Note: the PDK is modified. The flow below ran on ASAP7 with modified .lib files, in which the cells' delays, pin capacitances and power were randomly rescaled. The results are therefore not those of the original ASAP7. The other PDK files (.lef, .gds, wire RC) are unchanged.

==> config.mk <==
export PLATFORM = asap7
export DESIGN_NAME = reorder_buffer
export DESIGN_NICKNAME = d
export VERILOG_FILES = /design/src/rtl/tomasulo_pkg.sv /design/src/rtl/rob_entry.sv /design/src/rtl/reorder_buffer.sv
export SDC_FILE = /design/constraint.sdc
export NUM_CORES = 1
export LEC_CHECK = 0
export ABC_CLOCK_PERIOD_IN_PS = 535
export CAP_MARGIN = 15
export CORE_MARGIN = 2
export CORE_UTILIZATION = 35
export CORNER = TC
export DETAILED_ROUTE_END_ITERATION = 8
export DONT_BUFFER_PORTS = 1
export GPL_ROUTABILITY_DRIVEN = 0
export HOLD_SLACK_MARGIN = 8.0
export PLACE_DENSITY = 0.51
export SLEW_MARGIN = 0
export SYNTH_ARGS = -nofsm -noshare
export SYNTH_HDL_FRONTEND = slang
export SYNTH_SLANG_ARGS = --single-unit
export TC_NLDM_LIB_FILES = /design/modified/asap7sc7p5t_AO_RVT_TT_nldm_211120.lib /design/modified/asap7sc7p5t_INVBUF_RVT_TT_nldm_220122.lib /design/modified/asap7sc7p5t_OA_RVT_TT_nldm_211120.lib /design/modified/asap7sc7p5t_SIMPLE_RVT_TT_nldm_211120.lib /design/modified/asap7sc7p5t_SEQ_RVT_TT_nldm_220123.lib
==> constraint.sdc <==
# times in ps, capacitances in fF
create_clock -name clk -period 535 [get_ports clk]
set_input_delay 26.75 -clock clk [delete_from_list [all_inputs] [get_ports clk]]
set_output_delay 26.75 -clock clk [all_outputs]
set_load 10 [all_outputs]
==> src/rtl/tomasulo_pkg.sv <==
// -----------------------------------------------------------------------------
// tomasulo_pkg
// Shared definitions for the Tomasulo core: opcode encodings, reorder-buffer
// sizing, reservation-station index map and the reorder-buffer entry record.
// -----------------------------------------------------------------------------
package tomasulo_pkg;

  // Reorder-buffer sizing (the issue stage assumes 8 entries)
  localparam int DEPTH  = 8;
  localparam int DATA_W = 32;
  localparam int REG_W  = 5;

  // Opcode encodings carried with every issued instruction
  localparam logic [2:0] OP_ADD   = 3'd0;
  localparam logic [2:0] OP_SUB   = 3'd1;
  localparam logic [2:0] OP_MUL   = 3'd2;
  localparam logic [2:0] OP_DIV   = 3'd3;
  localparam logic [2:0] OP_LOAD  = 3'd4;
  localparam logic [2:0] OP_STORE = 3'd5;

  // Reservation-station index map
  localparam logic [3:0] RS_LS_FIRST  = 4'd1;
  localparam logic [3:0] RS_LS_LAST   = 4'd6;
  localparam logic [3:0] RS_ADD_FIRST = 4'd7;
  localparam logic [3:0] RS_ADD_LAST  = 4'd9;
  localparam logic [3:0] RS_MUL_FIRST = 4'd10;
  localparam logic [3:0] RS_MUL_LAST  = 4'd11;
  localparam logic [3:0] RS_NONE      = 4'd12;

  // One reorder-buffer slot at the default widths
  typedef struct packed {
    logic              busy;
    logic              ready;
    logic [2:0]        op;
    logic [REG_W-1:0]  dest;
    logic [DATA_W-1:0] value;
    logic [31:0]       addr;
  } rob_entry_t;

endpackage

==> src/rtl/rob_entry.sv <==
// -----------------------------------------------------------------------------
// rob_entry
// One reorder-buffer slot: busy/ready flags plus the op, destination, value
// and address fields. The parent decides which slot is allocated, written
// back or cleared; this module only stores.
// Ports:
//   clk, rst_n            clock, async active-low reset (clears everything)
//   alloc_en/op/dest      claim the slot: busy=1, ready=0, latch op and dest
//   wb_en/value/addr      CDB writeback: latch value and address, ready=1
//   clr_en                retire the slot: busy=0, ready=0
//   busy..addr            current slot contents
// -----------------------------------------------------------------------------
module rob_entry #(
  parameter int DATA_W = 32,
  parameter int REG_W  = 5
) (
  input  logic              clk,
  input  logic              rst_n,
  input  logic              alloc_en,
  input  logic [2:0]        alloc_op,
  input  logic [REG_W-1:0]  alloc_dest,
  input  logic              wb_en,
  input  logic [DATA_W-1:0] wb_value,
  input  logic [31:0]       wb_addr,
  input  logic              clr_en,
  output logic              busy,
  output logic              ready,
  output logic [2:0]        op,
  output logic [REG_W-1:0]  dest,
  output logic [DATA_W-1:0] value,
  output logic [31:0]       addr
);

  // Slot storage. The three controls are mutually exclusive by construction:
  // allocation needs an idle slot, writeback needs a busy/not-ready slot and
  // retirement needs a busy/ready slot.
  always_ff @(posedge clk or negedge rst_n) begin
    if (!rst_n) begin
      busy  <= 1'b0;
      ready <= 1'b0;
      op    <= 3'd0;
      dest  <= '0;
      value <= '0;
      addr  <= 32'd0;
    end else if (alloc_en) begin
      busy  <= 1'b1;
      ready <= 1'b0;
      op    <= alloc_op;
      dest  <= alloc_dest;
    end else if (clr_en) begin
      busy  <= 1'b0;
      ready <= 1'b0;
    end else if (wb_en) begin
      ready <= 1'b1;
      value <= wb_value;
      addr  <= wb_addr;
    end
  end

endmodule

==> src/rtl/reorder_buffer.sv <==
// -----------------------------------------------------------------------------
// reorder_buffer
// Circular reorder buffer for the Tomasulo core. Entries are allocated in
// order at the tail by the issue stage, completed out of order by CDB
// broadcasts, and retired in order from the head.
// Ports:
//   clk, rst_n                     clock, async active-low reset
//   alloc_valid/idx/op/dest        issue-stage allocation request
//   cdb_valid/idx/value/addr       CDB writeback
//   commit_ready                   register file / memory accepts the head
//   commit_valid/idx/op/dest/value/addr   head entry (combinational read)
//   busy                           per-entry busy bits to the issue stage
//   full, empty                    occupancy flags
//   alloc_err                      sticky protocol-violation flag
// Optional feature (macro ROB_LOOKUP_EN): two operand query ports
//   lk0_idx/lk1_idx -> lkN_ready/lkN_value, with same-cycle CDB bypass.
// -----------------------------------------------------------------------------
module reorder_buffer #(
  parameter  int DEPTH  = tomasulo_pkg::DEPTH,
  parameter  int DATA_W = tomasulo_pkg::DATA_W,
  parameter  int REG_W  = tomasulo_pkg::REG_W,
  localparam int PTR_W  = $clog2(DEPTH),
  localparam int CNT_W  = $clog2(DEPTH) + 1
) (
  input  logic              clk,
  input  logic              rst_n,
  input  logic              alloc_valid,
  input  logic [PTR_W-1:0]  alloc_idx,
  input  logic [2:0]        alloc_op,
  input  logic [REG_W-1:0]  alloc_dest,
  input  logic              cdb_valid,
  input  logic [PTR_W-1:0]  cdb_idx,
  input  logic [DATA_W-1:0] cdb_value,
  input  logic [31:0]       cdb_addr,
  input  logic              commit_ready,
  output logic              commit_valid,
  output logic [PTR_W-1:0]  commit_idx,
  output logic [2:0]        commit_op,
  output logic [REG_W-1:0]  commit_dest,
  output logic [DATA_W-1:0] commit_value,
  output logic [31:0]       commit_addr,
  output logic [DEPTH-1:0]  busy,
  output logic              full,
  output logic              empty,
  output logic              alloc_err
`ifdef ROB_LOOKUP_EN
  ,
  input  logic [PTR_W-1:0]  lk0_idx,
  input  logic [PTR_W-1:0]  lk1_idx,
  output logic              lk0_ready,
  output logic [DATA_W-1:0] lk0_value,
  output logic              lk1_ready,
  output logic [DATA_W-1:0] lk1_value
`endif
);

  import tomasulo_pkg::*;

  logic [PTR_W-1:0]  head_r;
  logic [PTR_W-1:0]  tail_r;
  logic [CNT_W-1:0]  count_r;
  logic              alloc_err_r;

  logic [DEPTH-1:0]  busy_s;
  logic [DEPTH-1:0]  ready_s;
  logic [2:0]        op_s    [DEPTH];
  logic [REG_W-1:0]  dest_s  [DEPTH];
  logic [DATA_W-1:0] value_s [DEPTH];
  logic [31:0]       addr_s  [DEPTH];

  logic              alloc_ok_s;
  logic              alloc_bad_s;
  logic              wb_ok_s;
  logic              wb_bad_s;
  logic              commit_fire_s;
  logic [REG_W-1:0]  alloc_dest_s;

  // Qualify allocation, writeback and retirement against current entry state
  always_comb begin
    alloc_ok_s    = 1'b0;
    alloc_bad_s   = 1'b0;
    wb_ok_s       = 1'b0;
    wb_bad_s      = 1'b0;
    alloc_dest_s  = alloc_dest;
    if (alloc_valid) begin
      if ((alloc_idx == tail_r) && !busy_s[tail_r]) begin
        alloc_ok_s = 1'b1;
      end else begin
        alloc_bad_s = 1'b1;
      end
    end else begin
      alloc_ok_s = 1'b0;
    end
    if (cdb_valid) begin
      if (busy_s[cdb_idx] && !ready_s[cdb_idx]) begin
        wb_ok_s = 1'b1;
      end else begin
        wb_bad_s = 1'b1;
      end
    end else begin
      wb_ok_s = 1'b0;
    end
    // Stores have no register destination; keep the field clean
    if (alloc_op == OP_STORE) begin
      alloc_dest_s = '0;
    end else begin
      alloc_dest_s = alloc_dest;
    end
    commit_valid  = busy_s[head_r] && ready_s[head_r];
    commit_fire_s = commit_valid && commit_ready;
  end

  genvar gi;
  generate
    for (gi = 0; gi < DEPTH; gi++) begin : g_entry
      rob_entry #(
        .DATA_W (DATA_W),
        .REG_W  (REG_W)
      ) u_entry (
        .clk        (clk),
        .rst_n      (rst_n),
        .alloc_en   (alloc_ok_s && (tail_r == PTR_W'(gi))),
        .alloc_op   (alloc_op),
        .alloc_dest (alloc_dest_s),
        .wb_en      (wb_ok_s && (cdb_idx == PTR_W'(gi))),
        .wb_value   (cdb_value),
        .wb_addr    (cdb_addr),
        .clr_en     (commit_fire_s && (head_r == PTR_W'(gi))),
        .busy       (busy_s[gi]),
        .ready      (ready_s[gi]),
        .op         (op_s[gi]),
        .dest       (dest_s[gi]),
        .value      (value_s[gi]),
        .addr       (addr_s[gi])
      );
    end
  endgenerate

  // Head/tail pointers (wrap silently), occupancy count and sticky error
  always_ff @(posedge clk or negedge rst_n) begin
    if (!rst_n) begin
      head_r      <= '0;
      tail_r      <= '0;
      count_r     <= '0;
      alloc_err_r <= 1'b0;
    end else begin
      if (alloc_ok_s) begin
        tail_r <= tail_r + PTR_W'(1);
      end
      if (commit_fire_s) begin
        head_r <= head_r + PTR_W'(1);
      end
      case ({alloc_ok_s, commit_fire_s})
        2'b10:   count_r <= count_r + CNT_W'(1);
        2'b01:   count_r <= count_r - CNT_W'(1);
        default: count_r <= count_r;
      endcase
      alloc_err_r <= alloc_err_r | alloc_bad_s | wb_bad_s;
    end
  end

  assign commit_idx   = head_r;
  assign commit_op    = op_s[head_r];
  assign commit_dest  = dest_s[head_r];
  assign commit_value = value_s[head_r];
  assign commit_addr  = addr_s[head_r];
  assign busy         = busy_s;
  assign full         = (count_r == CNT_W'(DEPTH));
  assign empty        = (count_r == CNT_W'(0));
  assign alloc_err    = alloc_err_r;

`ifdef ROB_LOOKUP_EN
  // Operand lookup with same-cycle CDB bypass
  always_comb begin
    lk0_ready = 1'b0;
    lk0_value = '0;
    lk1_ready = 1'b0;
    lk1_value = '0;
    if (cdb_valid && (cdb_idx == lk0_idx)) begin
      lk0_ready = 1'b1;
      lk0_value = cdb_value;
    end else begin
      lk0_ready = busy_s[lk0_idx] && ready_s[lk0_idx];
      lk0_value = value_s[lk0_idx];
    end
    if (cdb_valid && (cdb_idx == lk1_idx)) begin
      lk1_ready = 1'b1;
      lk1_value = cdb_value;
    end else begin
      lk1_ready = busy_s[lk1_idx] && ready_s[lk1_idx];
      lk1_value = value_s[lk1_idx];
    end
  end
`else
  // Operand lookup ports are not built in this configuration
`endif

endmodule

==> asap7_excerpts/config.mk <==
# From asap7/config.mk (excerpt)
# The design's config.mk overrides what is set with ?=.
export DONT_USE_CELLS          = *x1p*_ASAP7* *xp*_ASAP7*
export DONT_USE_CELLS          += SDF* ICG*
export MIN_ROUTING_LAYER       ?= M2
export MIN_CLK_ROUTING_LAYER   ?= M4
export MAX_ROUTING_LAYER       ?= M7
==> asap7_excerpts/tech.lef <==
# From asap7/lef/asap7_tech_1x_201209.lef (excerpt)
LAYER M2
  TYPE ROUTING ;
  DIRECTION HORIZONTAL ;
  WIDTH 0.018 ;
  PITCH 0.045 0.036 ;
END M2
LAYER M3
  TYPE ROUTING ;
  DIRECTION VERTICAL ;
  PITCH 0.036 ;
  WIDTH 0.018 ;
END M3
LAYER M4
  TYPE ROUTING ;
  DIRECTION HORIZONTAL ;
  PITCH 0.048 ;
  WIDTH 0.024 ;
END M4
LAYER M5
  TYPE ROUTING ;
  DIRECTION VERTICAL ;
  PITCH 0.048 ;
  WIDTH 0.024 ;
END M5
LAYER M6
  TYPE ROUTING ;
  DIRECTION HORIZONTAL ;
  PITCH 0.064 ;
  WIDTH 0.032 ;
END M6
LAYER M7
  TYPE ROUTING ;
  DIRECTION VERTICAL ;
  PITCH 0.064 ;
  WIDTH 0.032 ;
  TYPE ROUTING ;
  DIRECTION VERTICAL ;
END M7
# From asap7/lef/asap7sc7p5t_28_R_1x_220121a.lef (excerpt)
SITE asap7sc7p5t
  CLASS CORE ;
  SIZE 0.054 BY 0.270 ;
END asap7sc7p5t
==> asap7_excerpts/setRC.tcl <==
# From asap7/setRC.tcl (excerpt)
# Resistance in kohm and capacitance in fF, per um of wire. Final timing uses extracted values instead.
set_layer_rc -layer M2 -resistance 4.62311E-02 -capacitance 1.84542E-01
set_layer_rc -layer M3 -resistance 3.63251E-02 -capacitance 1.53955E-01
set_layer_rc -layer M4 -resistance 2.03083E-02 -capacitance 1.89434E-01
set_layer_rc -layer M5 -resistance 1.93005E-02 -capacitance 1.71593E-01
set_layer_rc -layer M6 -resistance 1.18619E-02 -capacitance 1.76146E-01
set_layer_rc -layer M7 -resistance 1.25311E-02 -capacitance 1.47030E-01
set_wire_rc -signal -resistance 3.23151E-02 -capacitance 1.73323E-01
set_wire_rc -clock -resistance 5.13971E-02 -capacitance 1.44549E-01
==> asap7_excerpts/modified/cells.lib <==
/* modified .lib (not the original values) */
/* An excerpt, not the whole library; the values are the modified ones that the flow read. Cells:
   for some kinds of gate, the type with the most total area after synthesis of the first run. Some
   cells of the worst setup path after synthesis of the first run are included. Some of that path's
   arcs have their delay table, with only the index points near the path's slews and loads. Of an
   arc's conditions, only those that set its delay on the path are kept. The other tables are
   samples, cut to their first index points. All files have the units and conditions of the first.
   Everything else is left out. */
/* /design/modified/asap7sc7p5t_AO_RVT_TT_nldm_211120.lib (modified) */
library (asap7sc7p5t_AO_RVT_TT_nldm_211120) {
  delay_model : table_lookup;
  capacitive_load_unit (1,ff);
  leakage_power_unit : "1pW";
  time_unit : "1ps";
  voltage_unit : "1V";
  input_threshold_pct_fall : 50;
  input_threshold_pct_rise : 50;
  nom_voltage : 0.7;
  output_threshold_pct_fall : 50;
  output_threshold_pct_rise : 50;
  slew_lower_threshold_pct_fall : 10;
  slew_lower_threshold_pct_rise : 10;
  slew_upper_threshold_pct_fall : 90;
  slew_upper_threshold_pct_rise : 90;
  lu_table_template (delay_template_7x7_x1) {
    variable_1 : input_net_transition;
    variable_2 : total_output_net_capacitance;
  }
  power_lut_template (power_template_7x7_x1) {
    variable_1 : input_transition_time;
    variable_2 : total_output_net_capacitance;
  }
  cell (AO211x2_ASAP7_75t_R) {
    area : 0.23328;
    pin (Y) {
      direction : output;
      function : "(A1 * A2) + (B) + (C)";
      max_capacitance : 92.16;
      timing () {
        related_pin : "A2";
        timing_sense : positive_unate;
        timing_type : combinational;
        cell_rise (delay_template_7x7_x1) {
          index_1 ("20, 40, 80");
          index_2 ("1.44, 2.88");
          values ( \
            "47.2223, 53.3527", \
            "54.3487, 60.4943", \
            "65.681, 71.9853" \
          );
        }
      }
    }
    pin (A1) {
      direction : input;
      capacitance : 0.823233;
      rise_capacitance : 0.80965;
      fall_capacitance : 0.823233;
    }
    pin (A2) {
      direction : input;
      capacitance : 0.775675;
      rise_capacitance : 0.768762;
      fall_capacitance : 0.775675;
    }
    pin (B) {
      direction : input;
      capacitance : 0.746322;
      rise_capacitance : 0.733857;
      fall_capacitance : 0.746322;
    }
    pin (C) {
      direction : input;
      capacitance : 0.782481;
      rise_capacitance : 0.782481;
      fall_capacitance : 0.780822;
    }
  }
  cell (AO21x1_ASAP7_75t_R) {
    area : 0.08748;
    leakage_power () {
      value : 110.413;
    }
    pin (Y) {
      direction : output;
      function : "(A1 * A2) + (B)";
      max_capacitance : 46.08;
      internal_power () {
        related_pin : "B";
        when : "(!A1 * !A2)";
        rise_power (power_template_7x7_x1) {
          index_1 ("5, 10, 20");
          index_2 ("0.72, 1.44");
          values ( \
            "0.093997, 0.0977672", \
            "0.0901282, 0.0936854", \
            "0.0863375, 0.0893355" \
          );
        }
      }
    }
    pin (A1) {
      direction : input;
      capacitance : 0.505983;
      rise_capacitance : 0.505983;
      fall_capacitance : 0.498206;
    }
    pin (A2) {
      direction : input;
      capacitance : 0.518718;
      rise_capacitance : 0.518718;
      fall_capacitance : 0.518345;
    }
    pin (B) {
      direction : input;
      capacitance : 0.519371;
      rise_capacitance : 0.513704;
      fall_capacitance : 0.519371;
    }
  }
}
/* /design/modified/asap7sc7p5t_INVBUF_RVT_TT_nldm_220122.lib (modified) */
library (asap7sc7p5t_INVBUF_RVT_TT_nldm_211120) {
  lu_table_template (delay_template_7x7_x1) {
    variable_1 : input_net_transition;
    variable_2 : total_output_net_capacitance;
  }
  cell (BUFx2_ASAP7_75t_R) {
    area : 0.0729;
    leakage_power () {
      value : 158.254;
    }
    pin (Y) {
      direction : output;
      function : "A";
      max_capacitance : 92.16;
    }
    pin (A) {
      direction : input;
      capacitance : 0.400709;
      rise_capacitance : 0.400709;
      fall_capacitance : 0.400672;
    }
  }
  cell (BUFx3_ASAP7_75t_R) {
    area : 0.08748;
    pin (Y) {
      direction : output;
      function : "A";
      max_capacitance : 92.16;
      timing () {
        related_pin : "A";
        timing_sense : positive_unate;
        timing_type : combinational;
        cell_fall (delay_template_7x7_x1) {
          index_1 ("20, 40");
          index_2 ("2.88, 5.76, 11.52");
          values ( \
            "24.4788, 28.2525, 34.8209", \
            "30.8632, 34.7621, 41.5265" \
          );
        }
      }
    }
    pin (A) {
      direction : input;
      capacitance : 0.472193;
      rise_capacitance : 0.472193;
      fall_capacitance : 0.472174;
    }
  }
  cell (INVx1_ASAP7_75t_R) {
    area : 0.04374;
    leakage_power () {
      value : 30.6953;
    }
    pin (Y) {
      direction : output;
      function : "!A";
      max_capacitance : 46.08;
      timing () {
        related_pin : "A";
        timing_sense : negative_unate;
        timing_type : combinational;
        cell_rise (delay_template_7x7_x1) {
          index_1 ("10, 20");
          index_2 ("2.88, 5.76, 11.52");
          values ( \
            "28.22, 46.8429, 83.8496", \
            "34.4983, 52.9057, 89.7181" \
          );
        }
      }
    }
    pin (A) {
      direction : input;
      capacitance : 0.43395;
      rise_capacitance : 0.43395;
      fall_capacitance : 0.433753;
    }
  }
}
/* /design/modified/asap7sc7p5t_OA_RVT_TT_nldm_211120.lib (modified) */
library (asap7sc7p5t_OA_RVT_TT_nldm_211120) {
  lu_table_template (delay_template_7x7_x1) {
    variable_1 : input_net_transition;
    variable_2 : total_output_net_capacitance;
  }
  power_lut_template (power_template_7x7_x1) {
    variable_1 : input_transition_time;
    variable_2 : total_output_net_capacitance;
  }
  cell (OA211x2_ASAP7_75t_R) {
    area : 0.11664;
    pin (Y) {
      direction : output;
      function : "(A1 * B * C) + (A2 * B * C)";
      max_capacitance : 92.16;
      timing () {
        related_pin : "C";
        timing_sense : positive_unate;
        timing_type : combinational;
        when : "(A1 * !A2 * B)";
        cell_rise (delay_template_7x7_x1) {
          index_1 ("10, 20");
          index_2 ("1.44, 2.88");
          values ( \
            "27.7323, 31.8028", \
            "29.5552, 33.6168" \
          );
        }
      }
    }
    pin (A1) {
      direction : input;
      capacitance : 0.439283;
      rise_capacitance : 0.434811;
      fall_capacitance : 0.439283;
    }
    pin (A2) {
      direction : input;
      capacitance : 0.465217;
      rise_capacitance : 0.464986;
      fall_capacitance : 0.465217;
    }
    pin (B) {
      direction : input;
      capacitance : 0.354431;
      rise_capacitance : 0.354431;
      fall_capacitance : 0.348794;
    }
    pin (C) {
      direction : input;
      capacitance : 0.364009;
      rise_capacitance : 0.364009;
      fall_capacitance : 0.35627;
    }
  }
  cell (OA21x2_ASAP7_75t_R) {
    area : 0.10206;
    leakage_power () {
      value : 97.8021;
    }
    pin (Y) {
      direction : output;
      function : "(A1 * B) + (A2 * B)";
      max_capacitance : 92.16;
      internal_power () {
        related_pin : "B";
        when : "(!A1 * A2)";
        rise_power (power_template_7x7_x1) {
          index_1 ("5, 10, 20");
          index_2 ("1.44, 2.88");
          values ( \
            "0.125291, 0.131346", \
            "0.12262, 0.128492", \
            "0.119602, 0.12232" \
          );
        }
      }
    }
    pin (A1) {
      direction : input;
      capacitance : 0.499216;
      rise_capacitance : 0.49243;
      fall_capacitance : 0.499216;
    }
    pin (A2) {
      direction : input;
      capacitance : 0.526402;
      rise_capacitance : 0.525532;
      fall_capacitance : 0.526402;
    }
    pin (B) {
      direction : input;
      capacitance : 0.515389;
      rise_capacitance : 0.515389;
      fall_capacitance : 0.5086;
    }
  }
}
/* /design/modified/asap7sc7p5t_SIMPLE_RVT_TT_nldm_211120.lib (modified) */
library (asap7sc7p5t_SIMPLE_RVT_TT_nldm_211120) {
  lu_table_template (delay_template_7x7_x1) {
    variable_1 : input_net_transition;
    variable_2 : total_output_net_capacitance;
  }
  cell (AND2x2_ASAP7_75t_R) {
    area : 0.08748;
    leakage_power () {
      value : 116.833;
    }
    pin (Y) {
      direction : output;
      function : "(A * B)";
      max_capacitance : 92.16;
    }
    pin (A) {
      direction : input;
      capacitance : 0.405994;
      rise_capacitance : 0.405994;
      fall_capacitance : 0.394887;
    }
    pin (B) {
      direction : input;
      capacitance : 0.44211;
      rise_capacitance : 0.441861;
      fall_capacitance : 0.44211;
    }
  }
  cell (AND3x1_ASAP7_75t_R) {
    area : 0.08748;
    pin (Y) {
      direction : output;
      function : "(A * B * C)";
      max_capacitance : 46.08;
      timing () {
        related_pin : "A";
        timing_sense : positive_unate;
        timing_type : combinational;
        cell_rise (delay_template_7x7_x1) {
          index_1 ("40, 80");
          index_2 ("0.72, 1.44");
          values ( \
            "55.0696, 61.8894", \
            "66.7981, 73.6315" \
          );
        }
      }
    }
    pin (A) {
      direction : input;
      capacitance : 0.495394;
      rise_capacitance : 0.494846;
      fall_capacitance : 0.495394;
    }
    pin (B) {
      direction : input;
      capacitance : 0.464533;
      rise_capacitance : 0.464533;
      fall_capacitance : 0.454525;
    }
    pin (C) {
      direction : input;
      capacitance : 0.463924;
      rise_capacitance : 0.463924;
      fall_capacitance : 0.452993;
    }
  }
  cell (FAx1_ASAP7_75t_R) {
    area : 0.20412;
    leakage_power () {
      value : 197.336;
    }
    pin (CON) {
      direction : output;
      function : "(!A * !B) + (!A * !CI) + (!B * !CI)";
      max_capacitance : 46.08;
      timing () {
        related_pin : "CI";
        timing_sense : negative_unate;
        timing_type : combinational;
        when : "(!A * B)";
        cell_rise (delay_template_7x7_x1) {
          index_1 ("20, 40, 80");
          index_2 ("0.72, 1.44");
          values ( \
            "27.2466, 34.1997", \
            "34.7896, 41.989", \
            "45.3603, 55.0589" \
          );
        }
      }
    }
    pin (SN) {
      direction : output;
      function : "(A * B * !CI) + (A * !B * CI) + (!A * B * CI) + (!A * !B * !CI)";
      max_capacitance : 46.08;
    }
    pin (A) {
      direction : input;
      capacitance : 1.75388;
      rise_capacitance : 1.75036;
      fall_capacitance : 1.75388;
    }
    pin (B) {
      direction : input;
      capacitance : 1.91684;
      rise_capacitance : 1.91603;
      fall_capacitance : 1.91684;
    }
    pin (CI) {
      direction : input;
      capacitance : 1.43468;
      rise_capacitance : 1.43261;
      fall_capacitance : 1.43468;
    }
  }
  cell (NAND2x1_ASAP7_75t_R) {
    area : 0.08748;
    leakage_power () {
      value : 76.6378;
    }
    pin (Y) {
      direction : output;
      function : "(!A) + (!B)";
      max_capacitance : 46.08;
      timing () {
        related_pin : "B";
        timing_sense : negative_unate;
        timing_type : combinational;
        cell_rise (delay_template_7x7_x1) {
          index_1 ("5, 10, 20");
          index_2 ("0.72, 1.44, 2.88");
          values ( \
            "12.1234, 16.5349, 24.9755", \
            "14.6333, 18.9628, 27.4209", \
            "19.1641, 24.1631, 32.6182" \
          );
        }
      }
    }
    pin (A) {
      direction : input;
      capacitance : 1.00999;
      rise_capacitance : 1.00999;
      fall_capacitance : 0.97305;
    }
    pin (B) {
      direction : input;
      capacitance : 1.01014;
      rise_capacitance : 1.00862;
      fall_capacitance : 1.01014;
    }
  }
  cell (NOR2x1_ASAP7_75t_R) {
    area : 0.08748;
    leakage_power () {
      value : 58.2646;
    }
    pin (Y) {
      direction : output;
      function : "(!A * !B)";
      max_capacitance : 46.08;
      timing () {
        related_pin : "A";
        timing_sense : negative_unate;
        timing_type : combinational;
        cell_rise (delay_template_7x7_x1) {
          index_1 ("5, 10, 20");
          index_2 ("0.72, 1.44");
          values ( \
            "13.1995, 17.1897", \
            "15.338, 19.3596", \
            "18.7332, 23.2083" \
          );
        }
      }
    }
    pin (A) {
      direction : input;
      capacitance : 0.821115;
      rise_capacitance : 0.790269;
      fall_capacitance : 0.821115;
    }
    pin (B) {
      direction : input;
      capacitance : 0.834088;
      rise_capacitance : 0.834088;
      fall_capacitance : 0.832062;
    }
  }
  cell (OR3x1_ASAP7_75t_R) {
    area : 0.08748;
    leakage_power () {
      value : 104.714;
    }
    pin (Y) {
      direction : output;
      function : "(A) + (B) + (C)";
      max_capacitance : 46.08;
      timing () {
        related_pin : "A";
        timing_sense : positive_unate;
        timing_type : combinational;
        cell_rise (delay_template_7x7_x1) {
          index_1 ("5, 10");
          index_2 ("0.72, 1.44, 2.88");
          values ( \
            "14.3691, 17.6742, 23.9552", \
            "16.1788, 19.4777, 25.7686" \
          );
        }
      }
    }
    pin (A) {
      direction : input;
      capacitance : 0.431802;
      rise_capacitance : 0.431802;
      fall_capacitance : 0.430271;
    }
    pin (B) {
      direction : input;
      capacitance : 0.403735;
      rise_capacitance : 0.395472;
      fall_capacitance : 0.403735;
    }
    pin (C) {
      direction : input;
      capacitance : 0.403944;
      rise_capacitance : 0.39491;
      fall_capacitance : 0.403944;
    }
  }
  cell (TIEHIx1_ASAP7_75t_R) {
    area : 0.04374;
    leakage_power () {
      value : 0.622551;
    }
    pin (H) {
      direction : output;
      function : "1";
    }
  }
  cell (XNOR2x2_ASAP7_75t_R) {
    area : 0.16038;
    leakage_power () {
      value : 234.172;
    }
    pin (Y) {
      direction : output;
      function : "(A * B) + (!A * !B)";
      max_capacitance : 92.16;
      timing () {
        related_pin : "B";
        timing_sense : positive_unate;
        timing_type : combinational;
        when : "A";
        cell_rise (delay_template_7x7_x1) {
          index_1 ("5, 10, 20");
          index_2 ("1.44, 2.88, 5.76");
          values ( \
            "35.7685, 41.8232, 52.176", \
            "38.1731, 44.2067, 54.5558", \
            "43.4658, 49.4664, 59.8056" \
          );
        }
      }
    }
    pin (A) {
      direction : input;
      capacitance : 0.904569;
      rise_capacitance : 0.900605;
      fall_capacitance : 0.904569;
    }
    pin (B) {
      direction : input;
      capacitance : 0.874524;
      rise_capacitance : 0.874524;
      fall_capacitance : 0.777266;
    }
  }
}
/* /design/modified/asap7sc7p5t_SEQ_RVT_TT_nldm_220123.lib (modified) */
library (asap7sc7p5t_SEQ_RVT_TT_nldm_220123) {
  lu_table_template (delay_template_7x7) {
    variable_1 : input_net_transition;
    variable_2 : total_output_net_capacitance;
  }
  power_lut_template (passive_power_template_7x1) {
    variable_1 : input_transition_time;
  }
  cell (DFFASRHQNx1_ASAP7_75t_R) {
    area : 0.37908;
    leakage_power () {
      value : 300.097;
    }
    pin (QN) {
      direction : output;
      function : "IQN";
      max_capacitance : 46.08;
      timing () {
        related_pin : "CLK";
        timing_sense : non_unate;
        timing_type : rising_edge;
        cell_fall (delay_template_7x7) {
          index_1 ("5, 10, 20");
          index_2 ("1.44, 2.88");
          values ( \
            "70.3409, 81.3315", \
            "72.4281, 83.4239", \
            "76.4924, 87.4905" \
          );
        }
      }
    }
    pin (CLK) {
      direction : input;
      capacitance : 0.407351;
      rise_capacitance : 0.407351;
      fall_capacitance : 0.405764;
      internal_power () {
        when : "(!D * !RESETN * !SETN * !QN)";
        rise_power (passive_power_template_7x1) {
          index_1 ("5, 10, 20");
          values ( \
            "0.224292, 0.221851, 0.217752" \
          );
        }
      }
    }
    pin (D) {
      direction : input;
      capacitance : 0.494278;
      rise_capacitance : 0.494278;
      fall_capacitance : 0.491704;
    }
    pin (RESETN) {
      direction : input;
      capacitance : 0.651015;
      rise_capacitance : 0.651015;
      fall_capacitance : 0.648845;
    }
    pin (SETN) {
      direction : input;
      capacitance : 0.949916;
      rise_capacitance : 0.947971;
      fall_capacitance : 0.949916;
    }
    ff (IQN,IQNN) {
      clear : "!SETN";
      clocked_on : "CLK";
      next_state : "!D";
      preset : "!RESETN";
    }
  }
}
Results with the modified .lib:
**The excerpt's cells in the synthesized netlist of the first run**

Instances and area:

| cell | count | area (µm²) |
|---|---|---|
| DFFASRHQNx1 | 603 | 228.585 |
| OA21x2 | 418 | 42.661 |
| AO21x1 | 437 | 38.229 |
| NOR2x1 | 361 | 31.580 |
| NAND2x1 | 285 | 24.932 |
| BUFx2 | 267 | 19.464 |
| AND2x2 | 172 | 15.047 |
| OA211x2 | 56 | 6.532 |
| BUFx3 | 31 | 2.712 |
| INVx1 | 33 | 1.443 |
| OR3x1 | 16 | 1.400 |
| XNOR2x2 | 8 | 1.283 |
| AND3x1 | 9 | 0.787 |
| AO211x2 | 1 | 0.233 |
| FAx1 | 1 | 0.204 |
| TIEHIx1 | 1 | 0.044 |
| types not in the excerpt (18) | 244 | 31.799 |
| total | 2,943 | 446.935 |

**Worst setup path after synthesis of the first run, arc by arc**

No wires, ideal clock.

- Path type: register -> register
- Clock arrival at the launching flip-flop: 0.0 ps

Arc by arc:

| cell | pins | transitions | input slew (ps) | fanout | load (fF) | arc delay (ps) | arrival at the output (ps) |
|---|---|---|---|---|---|---|---|
| DFFASRHQNx1 | CLK -> QN | rise -> fall | 0.0 | 3 | 1.77 | 70.8 | 70.8 |
| BUFx3 | A -> Y | fall -> fall | 36.5 | 10 | 4.79 | 32.3 | 103.1 |
| INVx1 | A -> Y | fall -> rise | 16.3 | 8 | 4.05 | 39.7 | 142.8 |
| AO211x2 | A2 -> Y | rise -> rise | 62.6 | 1 | 0.36 | 56.1 | 198.8 |
| OA211x2 | C -> Y | rise -> rise | 15.0 | 2 | 2.30 | 31.1 | 229.9 |
| NAND3x1 | B -> Y | rise -> fall | 18.0 | 7 | 2.91 | 25.9 | 255.8 |
| BUFx3 | A -> Y | fall -> fall | 34.4 | 10 | 5.97 | 33.2 | 289.0 |
| NAND2x1 | B -> Y | fall -> rise | 18.7 | 2 | 0.93 | 20.0 | 309.0 |
| INVx1 | A -> Y | rise -> fall | 28.1 | 1 | 1.43 | 24.7 | 333.7 |
| FAx1 | CI -> CON | fall -> rise | 26.8 | 2 | 1.29 | 35.3 | 369.0 |
| AND3x1 | A -> Y | rise -> rise | 54.3 | 1 | 0.51 | 57.3 | 426.3 |
| AO21x1 | B -> Y | rise -> rise | 21.7 | 1 | 0.87 | 30.6 | 456.9 |
| XNOR2x2 | B -> Y | rise -> rise | 19.6 | 1 | 0.49 | 39.3 | 496.3 |

- Arrival: 496.3 ps
- Data required time: 506.9 ps
- Slack: 10.6 ps

Results with the modified .lib:
==> impl_metrics.py, run 1 <==
metrics = {
    "setup_path": {
        "cp_slowest_cell": "DFFASRHQNx1",
        "reg2reg_slack_ps": 21,
        "rr_startpoint": "g_entry[1].u_entry.busy",
        "crit_arrival_ps": 495,
        "reg2reg_depth": 11,
        "path_buf_inv": 4,
        "r2r-end": "g_entry[3].u_entry.value[29]",
        "path_depth": 8,
        "path_cells": "BUFx10, INVx11, BUFx12f, AO21x1, OA222x2, AND2x2, AOI21x1, BUFx6f",
        "crit_path_max_incr_delay_ps": 83,
        "start_kind": "flip-flop",
        "crit_family": "compound AO/OA/AOI/OAI gates",
        "required_ps": 508,
        "setup.worst_path.class": "flip-flop to output pin",
        "path_max_fanout": 49,
        "cp-end-kind": "output pin",
    },
    "yosys": {
        "synth-main-ff-cell": "DFFASRHQNx1",
        "yosys_warnings": 1,
        "synth_cells": 2943,
        "synth_cell_type_count": 34,
        "yosysSeqAreaShare_pct": 51.1,
        "synth_area_leader_cell": "DFFASRHQNx1",
        "synth_top_cell_area_share_pct": 51.1,
        "synth_seq_cells": 603,
        "avgSynthCellArea_um2": 0.152,
        "synth.area.top_cells": "DFFASRHQNx1 (51%), OA21x2 (9.5%), AO21x1 (8.6%), NOR2x1 (7.1%), NAND2x1 (5.6%)",
        "synthArstFlopShare_pct": 100,
        "netlist_area_um2": 447,
    },
    "timing": {
        "finalSetupTns_ps": 0,
        "rsz0062_at_grt": "no",
        "worst_slew_pin_slew_ps": 277,
        "fin_crit_ps": 522,
        "setup_viol": 0,
        "finalCritPeriodShare_pct": 97.5,
        "hold_viol_final": 0,
        "finClkSkew_ps": 8.14,
        "relSlewSlack_pct": 13.3,
        "max_freq_mhz": 1920,
        "drv_slew": 0,
    },
    "detailed_routing": {
        "first_pass_iters": 4,
        "post_drt_wl_per_cell_um": 2.70,
        "wirelength_um": 11600,
        "ant_nets": 0,
        "drc": 0,
        "drt-initial-drc-count": 758,
        "vias_per_cell": 7.41,
        "route.vias.total": 31800,
    },
    "cells_and_area": {
        "layout_common_cells": "DFFASRHQNx1 (603), TIEHIx1 (603), BUFx2 (473), AO21x1 (436), OA21x2 (418)",
        "syn2layout_area_growth_pct": 18.8,
        "drive_gt1_share_pct": 38.5,
        "nets": 4011,
        "diodes": 0,
    },
    "cts": {
        "cts_tree": "done",
        "cts_sinks": 603,
        "clock_path_buffers": 3,
        "path_clk_slew_ps": 14,
        "cts_buffers": 44,
        "htreeDepth": 2,
        "clock_latency_ps": 94,
        "cts_root_buffer": "BUFx8",
    },
    "floorplan": {
        "dieArea_um2": 1580,
        "die_h_um": 39.7,
        "start_util_pct": 35.5,
        "fp.dieW_um": 39.7,
        "core_area_um2": 1260,
        "fp-row-count": 131,
        "boundaryPins": 170,
    },
    "placed_design": {
        "dpl.hpwl_um": 6710,
        "portBuffers": 0,
    },
    "power_and_ir_drop": {
        "peakVddDrop_uv": 4640,
        "p_total_uw": 6730,
        "p_leak_uw": 0.359,
        "p_per_area_nw_per_um2": 12700,
    },
    "grt": {
        "grt.total_usage_pct": 8.57,
        "grt-ovfl-total": 0,
        "grt_max_degree": 265,
        "grt_pass1_vias": 27900,
        "grt_pass1_wl_um": 17100,
    },
    "hold_path": {
        "hold_start": "cdb_idx[1]",
        "worstHoldEndpoint": "g_entry[7].u_entry.value[2]",
        "min_path_type": "input port to flip-flop",
        "whs_path_depth": 3,
    },
    "job": {
        "cap_violations": 0,
    },
    "status": {
        "status": "completed",
    },
}
-- report_power, final --
part / internal, uW / total (uW) / leakage [uW] / switching (uW)
combinational: 1590 / 3560 / 0.212 / 1970
clock: 360 / 822 / 0.0273 / 462
sequential: 1930 / 2350 / 0.119 / 421
total: 3880 / 6730 / 0.359 / 2850
-- sequential cells by signal, summed over array words and instances (netlist names) --
signal,cells
g_entry.u_entry.addr,256
tail_r,3
g_entry.u_entry.value,256
g_entry.u_entry.ready,8
count_r,4
commit_idx,3
g_entry.u_entry.op,24
alloc_err,1
g_entry.u_entry.busy,8
g_entry.u_entry.dest,40
-- stage by stage --
step	setup slack (ps)	utilization, %	instances	instance area (um2)	hold WS [ps]
final	13.3	42.1	4287	531	17.9
after global routing	0.424	42.1	4287	531	9.24
after CTS	1.08	41.9	4278	528	8.04
after detailed placement	32.7	37.8	3724	477	1.63
after global placement	24.5	37.8	3724	477	1.67
after floorplan	10.6	-	3545	473	1.14
-- logic make-up (layout without fill, tap and decap cells) --
kind of cell,count (synthesis),in the layout,share of synthesized area [%]
flip-flops,603,603,51.1
buffers and inverters,354,768,5.91
other,1,603,0.00979
adder cells (fa/ha/maj),1,1,0.0457
AND/OR/NAND/NOR,860,860,16.9
AO/OA/AOI/OAI,1112,1112,25.6
XOR/XNOR,12,12,0.431
-- what timing repair did --
| action | 4_1_cts | 5_1_grt |
|---|---|---|
| hold buffers | 473 | 0 |
| pin swaps | 4 | 12 |
| cloned | 0 | 2 |
| setup endpoints to repair | 43 | 38 |
| setup buffers | 3 | 4 |
| endpoints found under the hold margin | 853 | 0 |
| gates resized for setup | 13 | 23 |
-- worst max-delay path by stage --
| stage | from | to | slack (ps) |
|---|---|---|---|
| 4_1_cts | commit_idx[1] | commit_addr[31] | 1 |
| 3_3_place_gp | tail_r[1] | count_r[2] | 25 |
| 5_1_grt | commit_idx[1] | commit_value[9] | 0.4 |
| 6_report | commit_idx[1] | commit_addr[7] | 13 |
| 2_1_floorplan | tail_r[1] | count_r[2] | 11 |
| 3_5_place_dp | tail_r[1] | count_r[2] | 33 |
-- layout make-up --
type,instances,area (um2)
Multi-Input combinational cell,1985,192
Sequential cell,603,229
Timing Repair Buffer,652,55.9
Inverter,38,1.97
Tap cell,328,9.56
Tie cell,603,26.4
Clock buffer,50,14.2
Clock inverter,28,2.19
Fill cell,6459,730
-- synthesized netlist by cell type (14+ instances only) --
master and number:
DFFASRHQNx1 603, AO21x1 437, OA21x2 418, NOR2x1 361, NAND2x1 285, BUFx2 267
AND2x2 172, OA211x2 56, OA22x2 53, OAI21x1 42, AO21x2 38, INVx1 33
BUFx3 31, OA222x2 27, OAI22x1 21, AOI21x1 16, OR3x1 16, BUFx6f 14
-- layer usage --
layer	share of wire (%)	track usage, %	routed length, um	vias to the layer above
M3	48	16.9	5500	1507
M6	0	0	0	0
M5	1.8	1.23	203	0
M1	-	-	-	11200
M4	7.5	1.63	867	158
M7	0	0	0	-
M2	43	22.1	5000	18900
-- worst register-to-register path: stages (launching register included) --
cell	delay [ps]
DFFASRHQNx1	91
NAND2x1	34
OA21x2	25
AND4x1	57
AOI211x1	33
BUFx3	39
OR4x1	50
BUFx6f	28
BUFx6f	44
NAND2x1	46
OA21x2	25
BUFx2	17
Note: power is estimated with default switching activity, not from simulation.
==> run 2, diff against run 1 <==
--- a/config.mk
+++ b/config.mk
@@ -5,16 +5,16 @@
 export SDC_FILE = /design/constraint.sdc
 export NUM_CORES = 1
 export LEC_CHECK = 0
-export ABC_CLOCK_PERIOD_IN_PS = 535
+export ABC_CLOCK_PERIOD_IN_PS = 635
 export CAP_MARGIN = 15
 export CORE_MARGIN = 2
-export CORE_UTILIZATION = 35
+export CORE_UTILIZATION = 25
 export CORNER = TC
 export DETAILED_ROUTE_END_ITERATION = 8
 export DONT_BUFFER_PORTS = 1
 export GPL_ROUTABILITY_DRIVEN = 0
 export HOLD_SLACK_MARGIN = 8.0
-export PLACE_DENSITY = 0.51
+export PLACE_DENSITY = 0.39
 export SLEW_MARGIN = 0
 export SYNTH_ARGS = -nofsm -noshare
 export SYNTH_HDL_FRONTEND = slang
==> constraint.sdc (replaced) <==
# times in ps, capacitances in fF
create_clock -name clk -period 635 [get_ports clk]
set_input_delay 31.75 -clock clk [delete_from_list [all_inputs] [get_ports clk]]
set_output_delay 31.75 -clock clk [all_outputs]
set_load 10 [all_outputs]
Results with the modified .lib:
==> impl_metrics.py, run 2 (synthesis gave the netlist of run 1 again) <==
metrics = {
    "status": {
        "status": "completed",
    },
    "setup_path": {
        "crit_arrival_ps": 666,
        "cp_slowest_cell": "DFFASRHQNx1",
        "start_kind": "flip-flop",
        "path_cells": "INVx1, BUFx3, OA211x2, OA22x2, AOI211x1, OR4x1, BUFx6f, NAND2x1, OA21x2, BUFx2",
        "path_max_fanout": 49,
        "cp-end-kind": "flip-flop",
        "crit_path_max_incr_delay_ps": 89,
        "rr_startpoint": "g_entry[6].u_entry.busy",
        "setup.worst_path.class": "flip-flop to flip-flop",
        "required_ps": 707,
        "startpoint": "g_entry[6].u_entry.busy",
        "reg2reg_slack_ps": 41,
    },
    "detailed_routing": {
        "m4_length_um": 689,
        "post_drt_wl_per_cell_um": 2.97,
        "wirelength_um": 12900,
        "drt-initial-drc-count": 592,
        "routed.top_layer": "M5",
        "route.vias.total": 31400,
        "first_pass_iters": 4,
        "drc": 0,
        "routed-wl-m3_um": 5980,
        "ant_nets": 0,
        "vias_per_cell": 7.25,
        "wl_m2_um": 5970,
    },
    "timing": {
        "max_freq_mhz": 1680,
        "fin_crit_ps": 594,
        "setup_viol": 0,
        "rsz0062_at_grt": "no",
        "finalCritPeriodShare_pct": 93.5,
        "finClkSkew_ps": 7.19,
        "drv_slew": 0,
        "finalSetupTns_ps": 0,
        "hold_viol_final": 0,
        "relSlewSlack_pct": 8.61,
        "worst_slew_pin_slew_ps": 292,
    },
    "power_and_ir_drop": {
        "p_comb_share_pct": 52.4,
        "p_sw_uw": 2430,
        "p_sw_share_pct": 42.7,
        "peakVddDrop_uv": 5010,
        "p_int_uw": 3270,
        "clock_power_share_pct": 12.7,
        "power_frac_seq_pct": 35.0,
        "p_total_uw": 5700,
        "p_per_area_nw_per_um2": 10700,
        "p_leak_uw": 0.353,
    },
    "placed_design": {
        "place_area_um2": 477,
        "portBuffers": 0,
        "dpl.hpwl_um": 7450,
    },
    "cts": {
        "cts_root_buffer": "BUFx8",
        "path_clk_slew_ps": 14,
        "cts_sinks": 603,
        "htreeDepth": 2,
        "cts_tree": "done",
        "cts_buffers": 47,
        "clock_path_buffers": 3,
        "clock_latency_ps": 96,
    },
    "hold_path": {
        "min_path_type": "input port to asynchronous set/reset pin",
    },
    "grt": {
        "grt_max_degree": 183,
        "grt_pass1_wl_um": 18500,
        "grt.total_usage_pct": 6.98,
        "grt-ovfl-total": 0,
        "grt_pass1_vias": 27800,
    },
    "cells_and_area": {
        "syn2layout_area_growth_pct": 18.7,
        "postLayoutCellArea_um2": 530,
        "filler_cell_count": 8320,
        "layout_common_cells": "DFFASRHQNx1 (603), TIEHIx1 (603), BUFx2 (481), AO21x1 (437), OA21x2 (418)",
        "diodes": 0,
        "drive_gt1_share_pct": 38.3,
        "largestRegisters": "g_entry.u_entry.addr x256, g_entry.u_entry.value x256, g_entry.u_entry.dest x40",
        "nets": 3998,
    },
    "floorplan": {
        "core_area_um2": 1780,
        "fp-row-count": 156,
        "dieArea_um2": 2140,
        "boundaryPins": 170,
        "die_h_um": 46.3,
        "fp.dieW_um": 46.3,
        "start_util_pct": 25.1,
    },
    "job": {
        "cap_violations": 0,
    },
}
run 2: metal layers:
metal | up-vias | global-route usage [%]
M1 | 11200 | -
M2 | 19000 | 18.3
M3 | 1100 | 13.4
M4 | 164 | 1.28
M5 | 0 | 1.07
M6 | 0 | 0
M7 | - | 0
run 2: power by group through the flow:
stage / sequential, uW / combinational [uW] / clock, uW
floorplan: 1950 / 2450 / 0
global route: 2020 / 3150 / 782
CTS: 1990 / 3020 / 746
detailed placement: 2010 / 2880 / 0
global placement: 2020 / 2870 / 0
finish: 1990 / 2980 / 722
run 2: path summary, 6_finish.rpt:
| check | endpoint | depth (start not counted) |
|---|---|---|
| min in group clk | g_entry[1].u_entry.addr[3] | 5 |
| setup reg to reg | g_entry[1].u_entry.addr[18] | 10 |
| setup / recovery | g_entry[1].u_entry.addr[18] | 10 |
| hold reg to reg | g_entry[2].u_entry.busy | 1 |
| hold / removal | g_entry[2].u_entry.op[1] | 5 |
| max in group asynchronous | g_entry[1].u_entry.addr[20] | 8 |
run 2: cell type report:
type | instances | area [um2] | area share [%]
clock buffers | 58 | 15.5 | 2.92
clock inverters | 24 | 2.00 | 0.377
inverters | 38 | 1.87 | 0.352
multi-input cells | 1985 | 192 | 36.2
flip-flops and latches | 603 | 229 | 43.1
well taps | 391 | 11.4 | 2.15
tie cells | 603 | 26.4 | 4.97
repair buffers | 636 | 52.7 | 9.94
run 2: timing repair:
item	in CTS	in global routing
endpoints found under the hold margin	995	0
hold buffers	483	0
setup buffers	0	3
endpoints found under the setup margin	0	12
run 2: metrics by stage:
stage / utilization (%) / hold WS (ps) / setup WS, ps / cells
detailed placement: 26.8 / 14.8 / 77.7 / 3769
global placement: 26.8 / 14.9 / 75.4 / 3769
finish: 29.8 / 17.4 / 41.1 / 4338
CTS: 29.8 / 8.11 / 11.0 / 4334
global route: 29.8 / 11.3 / 18.5 / 4338
floorplan: - / 6.14 / 111 / 3545
run 2: critical path: cells and delay by family (launching register included):
kind	cells	cell delay, ps
buf+inv	4	108
flops	1	89
simple gates	2	127
compound gates	4	175
==> run 3, diff against run 2 <==
--- a/config.mk
+++ b/config.mk
@@ -18,5 +18,7 @@
 export SLEW_MARGIN = 0
 export SYNTH_ARGS = -nofsm -noshare
 export SYNTH_HDL_FRONTEND = slang
+export SYNTH_HIERARCHICAL = 1
+export SYNTH_MINIMUM_KEEP_SIZE = 0
 export SYNTH_SLANG_ARGS = --single-unit
 export TC_NLDM_LIB_FILES = /design/modified/asap7sc7p5t_AO_RVT_TT_nldm_211120.lib /design/modified/asap7sc7p5t_INVBUF_RVT_TT_nldm_220122.lib /design/modified/asap7sc7p5t_OA_RVT_TT_nldm_211120.lib /design/modified/asap7sc7p5t_SIMPLE_RVT_TT_nldm_211120.lib /design/modified/asap7sc7p5t_SEQ_RVT_TT_nldm_220123.lib
Results with the modified .lib:
==> impl_metrics.py, run 3 <==
metrics = {
    "timing": {
        "worst_slew_pin_slew_ps": 223,
        "max_freq_mhz": 1610,
        "worst_slack_ps": 15.4,
        "relSlewSlack_pct": 30.4,
        "holdWs_ps": 19.9,
        "fin_crit_ps": 620,
        "drv_slew": 0,
        "finalCritPeriodShare_pct": 97.6,
        "rsz0062_at_grt": "yes",
        "finClkSkew_ps": 10.9,
        "hold_viol_final": 0,
        "setup_viol": 0,
    },
    "cts": {
        "cts_sinks": 603,
        "clock_latency_ps": 86,
        "cts_tree": "done",
        "htreeDepth": 2,
        "cts_buffers": 46,
        "cts_root_buffer": "BUFx16f",
        "clock_path_buffers": 3,
        "path_clk_slew_ps": 16,
    },
    "cells_and_area": {
        "final_common_cell": "INVx1",
        "largestRegisters": "g_entry.u_entry/addr x256, g_entry.u_entry/value x256, g_entry.u_entry/dest x40",
        "filler_cell_count": 8718,
        "seq_area_um2": 229,
        "drive_gt1_share_pct": 28.9,
        "layout_common_cells": "INVx1 (616), DFFASRHQNx1 (603), TIEHIx1 (603), AND3x1 (538), AO21x1 (453)",
        "fin_util_pct": 28.7,
        "syn2layout_area_growth_pct": 13.6,
        "diodes": 0,
        "multi_input_area_um2": 188,
        "nets": 4175,
    },
    "job": {
        "cap_violations": 0,
    },
    "setup_path": {
        "rr_startpoint": "tail_r[0]",
        "cp_slowest_cell": "DFFASRHQNx1",
        "setup.worst_path.class": "flip-flop to flip-flop",
        "reg2reg_depth": 10,
        "start_kind": "flip-flop",
        "path_max_fanout": 43,
        "cp-end-kind": "flip-flop",
        "crit_path_max_incr_delay_ps": 85,
        "crit_path_frequent_cell": "AND2x4",
        "r2r-end": "g_entry[2].u_entry/value[13]",
        "required_ps": 691,
        "path_cells": "XOR2x2, AND3x4, AND2x4, OA21x2, AND2x4, AND3x2, NOR2x2, NAND2x2, BUFx6f, AO21x2",
        "crit_arrival_ps": 676,
        "reg2reg_slack_ps": 15,
    },
    "grt": {
        "grt_max_degree": 94,
        "grt_pass1_wl_um": 22300,
        "grt.total_usage_pct": 8.40,
        "grt_pass1_vias": 30100,
        "grt-ovfl-total": 0,
    },
    "placed_design": {
        "place_ws_ps": -0.882,
        "dpl.hpwl_um": 9530,
        "portBuffers": 0,
    },
    "floorplan": {
        "fp-row-count": 159,
        "start_util_pct": 25.3,
        "core_area_um2": 1850,
        "fp.dieW_um": 47.3,
        "die_h_um": 47.3,
        "boundaryPins": 170,
        "dieArea_um2": 2240,
    },
    "yosys": {
        "synthTopCellsByCount": "INVx1 (625), DFFASRHQNx1 (603), AND3x1 (540)",
        "synth_seq_cells": 603,
        "synthArstFlopShare_pct": 100,
        "netlist_area_um2": 469,
        "synth.area.top_cells": "DFFASRHQNx1 (49%), AND3x1 (10%), AO21x2 (8.7%), AO21x1 (8.5%), INVx1 (5.8%)",
        "synth-main-ff-cell": "DFFASRHQNx1",
        "yosys_warnings": 40,
        "avgSynthCellArea_um2": 0.136,
        "synth_area_leader_cell": "DFFASRHQNx1",
        "synth_cell_type_count": 35,
        "synth_top_cell_area_share_pct": 48.8,
        "synth_most_common_cell": "INVx1",
        "synth_cells": 3455,
        "yosysSeqAreaShare_pct": 48.8,
    },
    "detailed_routing": {
        "first_pass_iters": 5,
        "vias_per_cell": 7.80,
        "drt-initial-drc-count": 862,
        "route.vias.total": 35200,
        "drc": 0,
        "post_drt_wl_per_cell_um": 3.61,
        "wirelength_um": 16300,
        "ant_nets": 0,
    },
    "power_and_ir_drop": {
        "p_total_uw": 4930,
        "p_leak_uw": 0.379,
        "peakVddDrop_uv": 3460,
        "p_per_area_nw_per_um2": 9260,
    },
    "status": {
        "status": "completed",
    },
    "hold_path": {
        "hold_start": "cdb_addr[15]",
        "whs_path_depth": 3,
        "min_path_type": "input port to flip-flop",
        "worstHoldEndpoint": "g_entry[6].u_entry/addr[15]",
    },
}
==> run 3: per-stage QoR <==
| step | std cells | cell area (um2) | TNS, ps |
|---|---|---|---|
| 2_1_floorplan | 4049 | 495 | 0 |
| 3_3_place_gp | 4327 | 499 | 0 |
| 3_5_place_dp | 4327 | 499 | -0.896 |
| 4_1_cts | 4507 | 530 | -15.1 |
| 5_1_grt | 4520 | 532 | -11.7 |
| 6_report | 4520 | 532 | 0 |
==> run 3: worst max-delay path by stage <==
stage	endpoint	slack (ps)	from
final	g_entry[2].u_entry/value[13]	15	tail_r[0]
after global routing	commit_op[0]	-3	commit_idx[1]
after CTS	commit_value[16]	-10	commit_idx[1]
after detailed placement	g_entry[1].u_entry/value[3]	-0.9	tail_r[1]
after global placement	g_entry[1].u_entry/value[10]	6	tail_r[1]
after floorplan	g_entry[2].u_entry/addr[11]	15	g_entry[1].u_entry/busy
==> run 3: logic make-up after synthesis <==
| logic type | synth area share, % |
|---|---|
| XOR/XNOR | 0.398 |
| adder cells (fa/ha/maj) | 0.0435 |
| other | 0.0840 |
| buffers and inverters | 11.1 |
| AND/OR/NAND/NOR | 16.1 |
| flip-flops | 48.8 |
| AO/OA/AOI/OAI | 23.6 |
==> run 3: routing by layer <==
metal  up-vias  global-route usage, %  wire, um
M3        1659                   16.4      7610
M1       12100                      -         -
M5           0                  0.964       256
M4         179                   2.25      1260
M7           -                      0         0
M2       21300                   21.4      7190
M6           0                      0         0
==> run 3: critical path, delay by kind of cell (launching register included) <==
kind	cells	cell delay, ps
DFF	1	85
buffers and inverters	1	31
AOI/OAI and AO/OA	2	96
xor gates and xnor gates	1	67
and+or+nand+nor	6	256
==> run 3: layout make-up <==
class | count | share of cell area, %
clock inverters | 17 | 0.282
well taps | 398 | 2.18
flip-flops and latches | 603 | 42.9
multi-input cells | 1941 | 35.4
inverters | 627 | 5.22
repair buffers | 269 | 5.04
clock buffers | 62 | 4.04
tie cells | 603 | 4.95
==> run 3: timing repair <==
item                       CTS  global route
hold endpoints to repair   622             0
setup endpoints to repair   53           259
hold buffers                97             0
pin swaps                    3            61
cloned                       0             2
setup buffers                4            11
==> run 3: report_power, final <==
group	leakage [uW]	switching, uW	internal [uW]
combinational	0.238	1610	990
clock	0.0408	407	475
sequential	0.100	102	1350
